==> config.mk <==
export PLATFORM = asap7
export DESIGN_NAME = sseg_scan_mux
export DESIGN_NICKNAME = d
export VERILOG_FILES = /design/src/rtl/sseg_scan_mux.sv
export SDC_FILE = /design/constraint.sdc
export NUM_CORES = 1
export LEC_CHECK = 0
export BUFFER_PORTS_ARGS = -buffer_cell BUFx2_ASAP7_75t_R
export CAP_MARGIN = 25
export CORE_UTILIZATION = 40
export CORNER = WC
export DETAILED_ROUTE_END_ITERATION = 6
export HOLD_SLACK_MARGIN = 12.0
export PLACE_DENSITY_LB_ADDON = 0.2
export SETUP_SLACK_MARGIN = 40.0
export SLEW_MARGIN = 0
export SYNTH_ARGS = -nofsm -noshare
export SYNTH_HDL_FRONTEND = slang
export SYNTH_SLANG_ARGS = --single-unit
export TNS_END_PERCENT = 100
==> constraint.sdc <==
# times in ps, capacitances in fF
create_clock -name clk -period 819 [get_ports clk]
set_input_delay 81.9 -clock clk [delete_from_list [all_inputs] [get_ports clk]]
set_output_delay 81.9 -clock clk [all_outputs]
set_load 1 [all_outputs]
==> src/rtl/sseg_scan_mux.sv <==
// Time-multiplexed N-digit 7-segment driver with PWM dimming, leading-zero
// suppression and frame-synchronous double-buffered value loading.
module sseg_scan_mux #(
    parameter int DIGITS     = 4,
    parameter int PRESCALE_W = 16,
    parameter int DUTY_W     = 4
) (
    input  logic                  clk,
    input  logic                  reset,
    input  logic [4*DIGITS-1:0]   vals,
    input  logic [DIGITS-1:0]     dp,
    input  logic [DIGITS-1:0]     blank,
    input  logic                  lz_en,
    input  logic [DUTY_W-1:0]     brightness,
    input  logic                  load,
    output logic                  load_ack,
    output logic [DIGITS-1:0]     an,
    output logic [6:0]            sseg,
    output logic                  dp_out,
    output logic                  frame_start
);

    localparam int IDX_W = (DIGITS > 1) ? $clog2(DIGITS) : 1;
    localparam logic [IDX_W-1:0] LAST_IDX = IDX_W'(DIGITS - 1);

    logic [PRESCALE_W-1:0] presc_q, presc_d;
    logic [IDX_W-1:0]      idx_q, idx_d;

    logic [4*DIGITS-1:0]   pend_vals_q;
    logic [DIGITS-1:0]     pend_dp_q, pend_blank_q;
    logic                  pend_lz_q;
    logic                  pend_valid_q, pend_valid_d;

    logic [4*DIGITS-1:0]   disp_vals_q;
    logic [DIGITS-1:0]     disp_dp_q, disp_blank_q;
    logic                  disp_lz_q;

    logic [DIGITS-1:0]     an_q, an_d;
    logic [6:0]            sseg_q, sseg_d;
    logic                  dp_out_q, dp_out_d;
    logic                  load_ack_q, frame_start_q;

    logic                  tick, boundary, pwm_on;
    logic [DIGITS:0]       zero_above;
    logic [DIGITS-1:0]     dark;
    logic [3:0]            cur_nib;

    function automatic logic [6:0] font(input logic [3:0] n);
        case (n)
            4'h0: font = 7'b0000001;
            4'h1: font = 7'b1001111;
            4'h2: font = 7'b0010010;
            4'h3: font = 7'b0000110;
            4'h4: font = 7'b1001100;
            4'h5: font = 7'b0100100;
            4'h6: font = 7'b0100000;
            4'h7: font = 7'b0001111;
            4'h8: font = 7'b0000000;
            4'h9: font = 7'b0000100;
            4'hA: font = 7'b0001000;
            4'hB: font = 7'b1100000;
            4'hC: font = 7'b0110001;
            4'hD: font = 7'b1000010;
            4'hE: font = 7'b0110000;
            default: font = 7'b0111000;
        endcase
    endfunction

    assign tick     = &presc_q;
    assign boundary = tick && (idx_q == LAST_IDX);

    // zero_above[k]: nibbles k..DIGITS-1 of the shown value are all zero
    assign zero_above[DIGITS] = 1'b1;
    generate
        for (genvar gi = 0; gi < DIGITS; gi++) begin : g_digit
            assign zero_above[gi] = (disp_vals_q[4*gi +: 4] == 4'd0) && zero_above[gi+1];
            if (gi == 0) begin : g_lsd
                assign dark[gi] = disp_blank_q[gi];
            end else begin : g_upper
                assign dark[gi] = disp_blank_q[gi] | (disp_lz_q & zero_above[gi]);
            end
        end
    endgenerate

    assign cur_nib = disp_vals_q[{idx_q, 2'b00} +: 4];
    assign pwm_on  = (&brightness) || (presc_q[PRESCALE_W-1 -: DUTY_W] < brightness);

    always_comb begin
        presc_d      = presc_q + 1'b1;
        idx_d        = idx_q;
        if (tick) begin
            idx_d = (idx_q == LAST_IDX) ? '0 : idx_q + 1'b1;
        end
        pend_valid_d = load | (pend_valid_q & ~boundary);

        an_d     = '1;
        sseg_d   = 7'h7F;
        dp_out_d = 1'b1;
        if (!dark[idx_q]) begin
            sseg_d   = font(cur_nib);
            dp_out_d = ~disp_dp_q[idx_q];
            if (pwm_on) begin
                an_d = ~(DIGITS'(1) << idx_q);
            end
        end
    end

    always_ff @(posedge clk or posedge reset) begin
        if (reset) begin
            presc_q       <= '0;
            idx_q         <= '0;
            pend_vals_q   <= '0;
            pend_dp_q     <= '0;
            pend_blank_q  <= '1;
            pend_lz_q     <= 1'b0;
            pend_valid_q  <= 1'b0;
            disp_vals_q   <= '0;
            disp_dp_q     <= '0;
            disp_blank_q  <= '1;
            disp_lz_q     <= 1'b0;
            an_q          <= '1;
            sseg_q        <= 7'h7F;
            dp_out_q      <= 1'b1;
            load_ack_q    <= 1'b0;
            frame_start_q <= 1'b0;
        end else begin
            presc_q       <= presc_d;
            idx_q         <= idx_d;
            pend_valid_q  <= pend_valid_d;
            if (load) begin
                pend_vals_q  <= vals;
                pend_dp_q    <= dp;
                pend_blank_q <= blank;
                pend_lz_q    <= lz_en;
            end
            // Only a load registered before the boundary cycle is promoted here
            if (boundary && pend_valid_q) begin
                disp_vals_q  <= pend_vals_q;
                disp_dp_q    <= pend_dp_q;
                disp_blank_q <= pend_blank_q;
                disp_lz_q    <= pend_lz_q;
            end
            an_q          <= an_d;
            sseg_q        <= sseg_d;
            dp_out_q      <= dp_out_d;
            load_ack_q    <= boundary & pend_valid_q;
            frame_start_q <= boundary;
        end
    end

    assign an          = an_q;
    assign sseg        = sseg_q;
    assign dp_out      = dp_out_q;
    assign load_ack    = load_ack_q;
    assign frame_start = frame_start_q;

endmodule

==> results of run 1 <==
metrics by stage:
step	power, µW	utilization (%)	cells	hold WS (ps)	cell area [µm²]
3_3_place_gp	82.0	46.2	556	83.2	68.8
5_1_grt	145	48.6	598	33.5	72.4
2_1_floorplan	79.2	-	435	78.3	64.4
4_1_cts	139	47.3	572	12.5	70.5
3_5_place_dp	82.2	46.2	556	83.5	68.8
6_report	139	48.6	598	42.2	72.4
registers in the layout, summed over array words and instances, names as in the netlist, 2 cells and up:
| name | flops |
|---|---|
| idx_q | 2 |
| pend_vals_q | 16 |
| disp_vals_q | 16 |
| sseg | 7 |
| disp_blank_q | 4 |
| an | 4 |
| pend_dp_q | 4 |
| disp_dp_q | 4 |
| pend_blank_q | 4 |
| presc_q | 16 |
final cells by class:
type	instances	area, µm²
clock buffer	15	1.66
clock inverter	1	0.0729
fill	806	76.5
inverter	25	1.20
multi-input combinational	227	26.3
sequential	83	31.5
tap	90	2.62
tie	83	3.63
timing repair buffer	74	5.41
cell usage in the layout (no fill, tap or decap), types with 2 or more instances in the layout:
cell and count:
DFFASRHQNx1 83, TIEHIx1 83, BUFx2 76, NAND2x1 37, OA21x2 32, AOI21x1 22
INVx1 21, AND2x4 21, AND2x2 20, AO211x2 11, OR3x1 10, BUFx4 9
XOR2x2 8, AO21x1 8, OR4x1 7, OA211x2 7, AO221x1 6, XNOR2x2 5
OR2x2 5, OAI21x1 5, AND4x1 5, NOR2x1 4, AOI211x1 4, BUFx8 3
INVx3 2, INVx2 2, AO22x1 2
report_power, final:
part / switching (µW) / internal, µW
Clock: 29.3 / 28.2
Combinational: 7.31 / 6.18
Sequential: 2.22 / 65.4
Total: 38.8 / 99.8
worst max-delay path: stages (launching register included):
cell         delay [ps]
DFFASRHQNx1         122
OR5x1                88
OR3x1                87
OR3x2                75
INVx3                72
OA21x2               61
kinds of logic (layout without fill, tap and decap cells):
group	Yosys count	after routing	synth area share, %
AND/OR/NAND/NOR	114	114	18.9
AO/OA/AOI/OAI	100	100	21.0
flip-flops	83	83	51.7
buffers and inverters	42	115	4.87
XOR/XNOR	13	13	3.43
other	1	83	0.0719
what timing repair did:
item                                   in CTS  in global routing
gates resized for setup                     0                  0
hold buffers                                0                 26
endpoints found under the hold margin       0                 28
how the worst min path moves through the flow:
stage | from | end | slack (ps) | depth (start not counted)
after floorplan | disp_dp_q[2]$_DFFE_PP0P_ | disp_dp_q[2]$_DFFE_PP0P_ | 78 | 1
after global placement | pend_valid_q$_DFF_PP0_ | pend_valid_q$_DFF_PP0_ | 83 | 1
after detailed placement | pend_valid_q$_DFF_PP0_ | pend_valid_q$_DFF_PP0_ | 84 | 1
after CTS | vals[0] | pend_vals_q[0]$_DFFE_PP0P_ | 12 | 2
after global routing | vals[10] | pend_vals_q[10]$_DFFE_PP0P_ | 33 | 3
final | reset | pend_vals_q[0]$_DFFE_PP0P_ | 42 | 3
metal layers:
layer,wire length (µm),GRT usage (%),vias to the layer above
M7,0,0,-
M6,0,0,0
M5,29,2.36,0
M4,68,2.47,27
M3,445,10.7,139
M2,407,14.3,2103
M1,-,-,1419
==> run metrics, run 1 <==
outcome finished clean; Clock Tree Buf Depth 2; I/O pins 46; #FFs+latches synth 83; dpl hpwl 690 µm; Synth async-reset ratio 100%; vias in the first global route 3341; Cell Pwr Density 1930 mW/mm²; slack of the critical path 273 ps; # rows 45; Ys Warns 1; DRC 0; core area 149 µm²; r2r endpoint disp_lz_q$_DFFE_PP0P_; crit path DAT 611 ps; Yosys top cell area share 51.7%; Post-synth top flop DFFASRHQNx1; crit start category flip-flop; most frequent cells after synthesis 83 x DFFASRHQNx1, 37 x NAND2x1, 32 x OA21x2; r2r setup slk 273 ps; achievable frequency 1830 MHz; transition time at the pin with the least slew margin 203 ps; total grt overflow 0; CTS tree built; Layout Skew 5.47 ps; Critical R2R Launch presc_q[0]$_DFF_PP0_; Worst Setup End Kind flip-flop; Die Width 14.3 µm; Final period util 66.7%; CTS H-tree depth 3; Num CTS Buffers 9; MaxCap Viol Count 0; Yosys top cell by area DFFASRHQNx1; pin count of the biggest net entering global routing 46; Syn-to-layout area delta 19.1%; antenna fix cells 0; Die Area 205 µm²; post-CTS setup buffer count 0; setup tns final 0 ps; Worst Setup SP presc_q[0]$_DFF_PP0_; P_leak 0.817 µW; CP max FO 30; Reg2Reg Depth 5; Final Hold Vio Count 0; post-synthesis cell area 60.8 µm²; Worst Hold Class in -> async; WL/cell 1.59 µm; Max Transition Viols Final 0; share of layout cells above drive strength 1 40.4%; Routed Antenna Nets 0; Buffers on Ports 45; Die Y-Extent 14.3 µm; clock latency on the worst-skew pair 93 ps; DRT Pass-1 Iters 3; post-synthesis sequential area ratio 51.7%; syn_area_per_cell 0.172 µm²; count leader, synth DFFASRHQNx1; vias 3688; CP Class reg -> reg; Max-Slew Margin vs Limit 36.5%; RSZ-0062 raised after global routing false; maximum vdd drop 0.630 mV; CP endpoint disp_lz_q$_DFFE_PP0P_; Unique masters post-synth 35; Clock Pin Slew Worst Setup and Hold Paths 35 ps; Final nets 535; Starting DRT DRC Count 80; endpoints failing setup 0; global-route wire length before repair 1.61 mm; Clock Tree Root BUFx4; final wirelength 950 µm; Initial Util 40.8%; dpl ws 277 ps; largest cells by area after synthesis DFFASRHQNx1 52%, OA21x2 5.4%, NAND2x1 5.3%; Num Clock Sinks 83; min cycle time layout 546 ps; Vias/cell 6.17; Placer Congestion 0.515; Global Route Usage Sum 6.01%; Mapped Cells 353; Worst EP required 884 ps
Note: power is estimated with default switching activity, not from simulation.
==> run 2: changes to the inputs <==
==> constraint.sdc (replaced) <==
# times in ps, capacitances in fF
create_clock -name clk -period 560 [get_ports clk]
set_input_delay 56 -clock clk [delete_from_list [all_inputs] [get_ports clk]]
set_output_delay 56 -clock clk [all_outputs]
set_load 1 [all_outputs]
==> run metrics, run 2 (synthesis results as in run 1) <==
dpl hpwl 688 µm; P_leak 0.853 µW; Initial Util 40.8%; r2r setup slk 73 ps; I/O pins 46; Clock Tree Root BUFx4; CP Class reg -> reg; r2r endpoint disp_blank_q[3]$_DFFE_PP1P_; Layout Skew 6.74 ps; Cell Pwr Density 2740 mW/mm²; Max-Slew Margin vs Limit 27.8%; Clock Tree Buf Depth 2; Die Width 14.3 µm; Final Hold Vio Count 0; Worst Hold Depth 3; antenna fix cells 0; Max Transition Viols Final 0; Global Route Usage Sum 5.88%; Die Y-Extent 14.3 µm; Worst Hold Class in -> reg; Num Clock Sinks 83; dpl cells 562; dpl ws 74.6 ps; endpoints failing setup 0; Buffers on Ports 45; worst path cell trace OR5x1 > OR3x1 > OR3x2 > INVx3 > BUFx3 > AND2x4 > AOI21x1; RSZ-0062 raised after global routing false; pin count of the biggest net entering global routing 58; Vias/cell 5.81; achievable frequency 2050 MHz; Clock Pin Slew Worst Setup and Hold Paths 35 ps; global-route wire length before repair 1.59 mm; crit start category flip-flop; DRC 0; maximum vdd drop 1.24 mV; setup tns final 0 ps; DRT Pass-1 Iters 3; final wirelength 939 µm; Reg2Reg Depth 7; CP max FO 18; Worst EP required 645 ps; hold path startpoint blank[3]; Finished Cell Area 74.5 µm²; core area 149 µm²; Worst Setup End Kind flip-flop; # hold bufs at CTS 31; Starting DRT DRC Count 47; Die Area 205 µm²; Final nets 563; most frequent cells in the layout 101 x BUFx2, 83 x DFFASRHQNx1, 83 x TIEHIx1; critical path's top delay family simple AND/OR/NAND/NOR gates; fin cells 626; post-layout util 50.0%; slowest CP cell DFFASRHQNx1; Final period util 86.9%; transition time at the pin with the least slew margin 231 ps; CTS tree built; Critical Path Max Stage Delay 121 ps; total grt overflow 0; CTS resizes 0; placed cell area 69.3 µm²; clock latency on the worst-skew pair 94 ps; MaxCap Viol Count 0; post-CTS setup buffer count 0; outcome finished clean; Placer Congestion 0.505; vias 3638; WL/cell 1.50 µm; Routed Antenna Nets 0; Num CTS Buffers 9; min cycle time layout 487 ps; Syn-to-layout area delta 22.5%; crit path DAT 571 ps; Hold Path Sink pend_blank_q[3]$_DFFE_PP1P_; Critical R2R Launch presc_q[0]$_DFF_PP0_; slack of the critical path 73.1 ps; CTS H-tree depth 3; share of layout cells above drive strength 1 43.5%; vias in the first global route 3486; fill cell total of the finished layout 746; worst path bufs/invs 2; Regs by FF count disp_vals_q (16), pend_vals_q (16), presc_q (16); # rows 45; commonest non-fill, non-tap cell in the layout BUFx2
-- run 2: cell type report --
class / count / area, µm² / share of cell area, %
tie: 83 / 3.63 / 4.87
tap: 90 / 2.62 / 3.52
clock buffer: 13 / 1.44 / 1.94
timing repair buffer: 102 / 7.54 / 10.1
multi-input combinational: 227 / 26.3 / 35.4
inverter: 25 / 1.20 / 1.61
sequential: 83 / 31.5 / 42.2
clock inverter: 3 / 0.248 / 0.333
-- run 2: how the worst max path moves through the flow --
stage	depth (start not counted)	start	to	slack (ps)
floorplan	6	presc_q[0]$_DFF_PP0_	presc_q[11]$_DFF_PP0_	83
global placement	7	presc_q[0]$_DFF_PP0_	disp_vals_q[3]$_DFFE_PP0P_	82
detailed placement	7	presc_q[0]$_DFF_PP0_	disp_vals_q[0]$_DFFE_PP0P_	75
CTS	7	presc_q[0]$_DFF_PP0_	disp_blank_q[3]$_DFFE_PP1P_	71
global route	7	presc_q[7]$_DFF_PP0_	disp_vals_q[2]$_DFFE_PP0P_	57
finish	7	presc_q[0]$_DFF_PP0_	disp_blank_q[3]$_DFFE_PP1P_	73
-- run 2: power by group --
part / internal (µW) / leakage (µW) / switching (µW) / total [µW]
Clock: 37.8 / 0.0282 / 44.8 / 82.7
Combinational: 10.6 / 0.644 / 11.2 / 22.4
Sequential: 95.6 / 0.182 / 3.31 / 99.1
-- run 2: worst register-to-register path: cells and delay by family, from the launching register on --
family          cells  stage delay [ps]
simple gates        4              241
flops               1              121
buf+inv             2              106
compound gates      1               11
-- run 2: metal layers --
metal | share of wire, % | vias to the layer above | wire length, µm | track usage (%)
M7 | 0 | - | 0 | 0
M6 | 0 | 0 | 0 | 0
M5 | 3.4 | 0 | 32 | 2.52
M4 | 6.5 | 31 | 61 | 2.15
M3 | 49 | 121 | 459 | 11.1
M2 | 41 | 2011 | 385 | 13.2
M1 | - | 1475 | - | -
-- run 2: metrics by stage --
step / hold slack [ps] / power (µW)
detailed placement: 81.9 / 120
finish: 19.0 / 204
global route: 12.5 / 213
global placement: 81.6 / 120
CTS: 12.1 / 205
floorplan: 70.8 / 115
==> run 3: changes to the inputs <==
==> constraint.sdc (replaced) <==
# times in ps, capacitances in fF
create_clock -name clk -period 440 [get_ports clk]
set_input_delay 44 -clock clk [delete_from_list [all_inputs] [get_ports clk]]
set_output_delay 44 -clock clk [all_outputs]
set_load 1 [all_outputs]
==> run metrics, run 3 (synthesis results as in run 1) <==
pin count of the biggest net entering global routing 62; Layout Skew 6.56 ps; clock latency on the worst-skew pair 93 ps; Regs by FF count disp_vals_q (16), pend_vals_q (16), presc_q (16); Initial Util 40.8%; Cell Pwr Density 3430 mW/mm²; share of layout cells above drive strength 1 48.0%; vias 3906; dpl hpwl 698 µm; Die Y-Extent 14.3 µm; final wirelength 988 µm; most frequent cells in the layout 123 x BUFx2, 83 x DFFASRHQNx1, 83 x TIEHIx1; Max Transition Viols Final 0; achievable frequency 2330 MHz; Final period util 97.4%; worst path cell trace OR5x1 > OR3x1 > BUFx3 > OR4x1 > OA21x2 > NOR2x1; # rows 45; Final Hold Vio Count 0; multi-input logic area 26.9 µm²; maximum vdd drop 1.37 mV; CP Class reg -> reg; Clock Tree Root BUFx4; RSZ-0062 raised after global routing true; outcome finished clean; fill cell total of the finished layout 775; crit start category flip-flop; Final nets 603; CTS tree built; worst path bufs/invs 1; final total power 271 µW; Worst Hold Class in -> async; P_leak 0.993 µW; endpoints failing setup 0; antenna fix cells 0; Num CTS Buffers 9; Max-Slew Margin vs Limit 25.9%; Clock Tree Buf Depth 2; Die Area 205 µm²; Routed Antenna Nets 0; core area 149 µm²; I/O pins 46; transition time at the pin with the least slew margin 237 ps; Clock Pin Slew Worst Setup and Hold Paths 36 ps; Num Clock Sinks 83; dpl ws 1.93 ps; crit path DAT 492 ps; FF+latch area 31.5 µm²; global-route wire length before repair 1.69 mm; Syn-to-layout area delta 30.2%; Starting DRT DRC Count 85; WL/cell 1.49 µm; slack of the critical path 11.6 ps; MaxCap Viol Count 0; total grt overflow 0; commonest non-fill, non-tap cell in the layout BUFx2; Worst Setup End Kind flip-flop; Die Width 14.3 µm; Critical Path Max Stage Delay 98 ps; vias in the first global route 3746; DRT Pass-1 Iters 4; min cycle time layout 428 ps; Global Route Usage Sum 6.26%; fin cells 665; dpl cells 581; DRC 0; critical path's top delay family simple AND/OR/NAND/NOR gates; Placer Congestion 0.511; CTS H-tree depth 3; CP max FO 4; Vias/cell 5.87; slowest CP cell DFFASRHQNx1; Worst EP required 503 ps; Buffers on Ports 45
-- run 3: changes by cell type in the layout (fill, tap and decap cells not counted), moves of 2 or more --
cell and change:
NAND2x2 +2, AND2x2 -5, BUFx8 +2, BUFx2 +22
INVx3 -2, BUFx3 +5, AND2x4 +5, NAND2x1 -2
BUFx6f +9
-- run 3: report_power, final --
group / total (µW) / switching (µW) / internal (µW)
clock network: 117 / 53.5 / 63.2
logic: 28.8 / 14.2 / 13.8
registers: 126 / 4.11 / 122
total: 271 / 71.8 / 199
-- run 3: cell type report --
type	instances	area share [%]
flip-flops and latches	83	39.7
well taps	90	3.31
repair buffers	141	14.3
inverters	25	1.60
clock buffers	15	2.43
multi-input cells	228	34.0
tie cells	83	4.58
-- run 3: timing repair --
| action | 4_1_cts | 5_1_grt |
|---|---|---|
| setup buffers | 13 | 3 |
| gates resized for setup | 19 | 4 |
| hold endpoints to repair | 64 | 0 |
| hold buffers | 51 | 0 |
| gates cloned | 2 | 0 |
| pin swaps | 14 | 12 |
| endpoints found under the setup margin | 46 | 48 |
-- run 3: per-layer routing --
metal  global-route usage, %  part of all wire (%)  vias to the layer above  wire length (µm)
M4                      2.59                   7.6                       26                75
M6                         0                     0                        0                 0
M7                         0                     0                        -                 0
M2                      14.3                    42                     2161               414
M3                      11.8                    47                      162               469
M5                      2.16                   2.8                        0                28
M1                         -                     -                     1557                 -
-- run 3: worst min-delay path, cell delays in order --
cell   delay (ps)
BUFx2          23
BUFx2          30
INVx4          79
-- run 3: path summary, 6_finish.rpt --
kind | from | to | slack [ps] | cells after the start
worst min-delay path | reset | pend_vals_q[1]$_DFFE_PP0P_ | 27 | 3
min in group clk | vals[14] | pend_vals_q[14]$_DFFE_PP0P_ | 32 | 4
worst max-delay path | presc_q[0]$_DFF_PP0_ | presc_q[13]$_DFF_PP0_ | 12 | 6
max in group asynchronous | reset | presc_q[15]$_DFF_PP0_ | 247 | 4
worst max register to register | presc_q[0]$_DFF_PP0_ | presc_q[13]$_DFF_PP0_ | 12 | 6
worst min register to register | pend_valid_q$_DFF_PP0_ | pend_valid_q$_DFF_PP0_ | 81 | 1
-- run 3: metrics by stage --
stage                     hold WS, ps  TNS (ps)  instance area (µm²)  utilization (%)
final                            27.3         0                 79.2             53.2
after global routing             24.3         0                 79.2             53.2
after global placement           81.5         0                 71.1             47.7
after detailed placement         83.9         0                 71.1             47.7
after CTS                        28.1         0                 78.8             52.9
after floorplan                  58.8      -610                 64.6                -
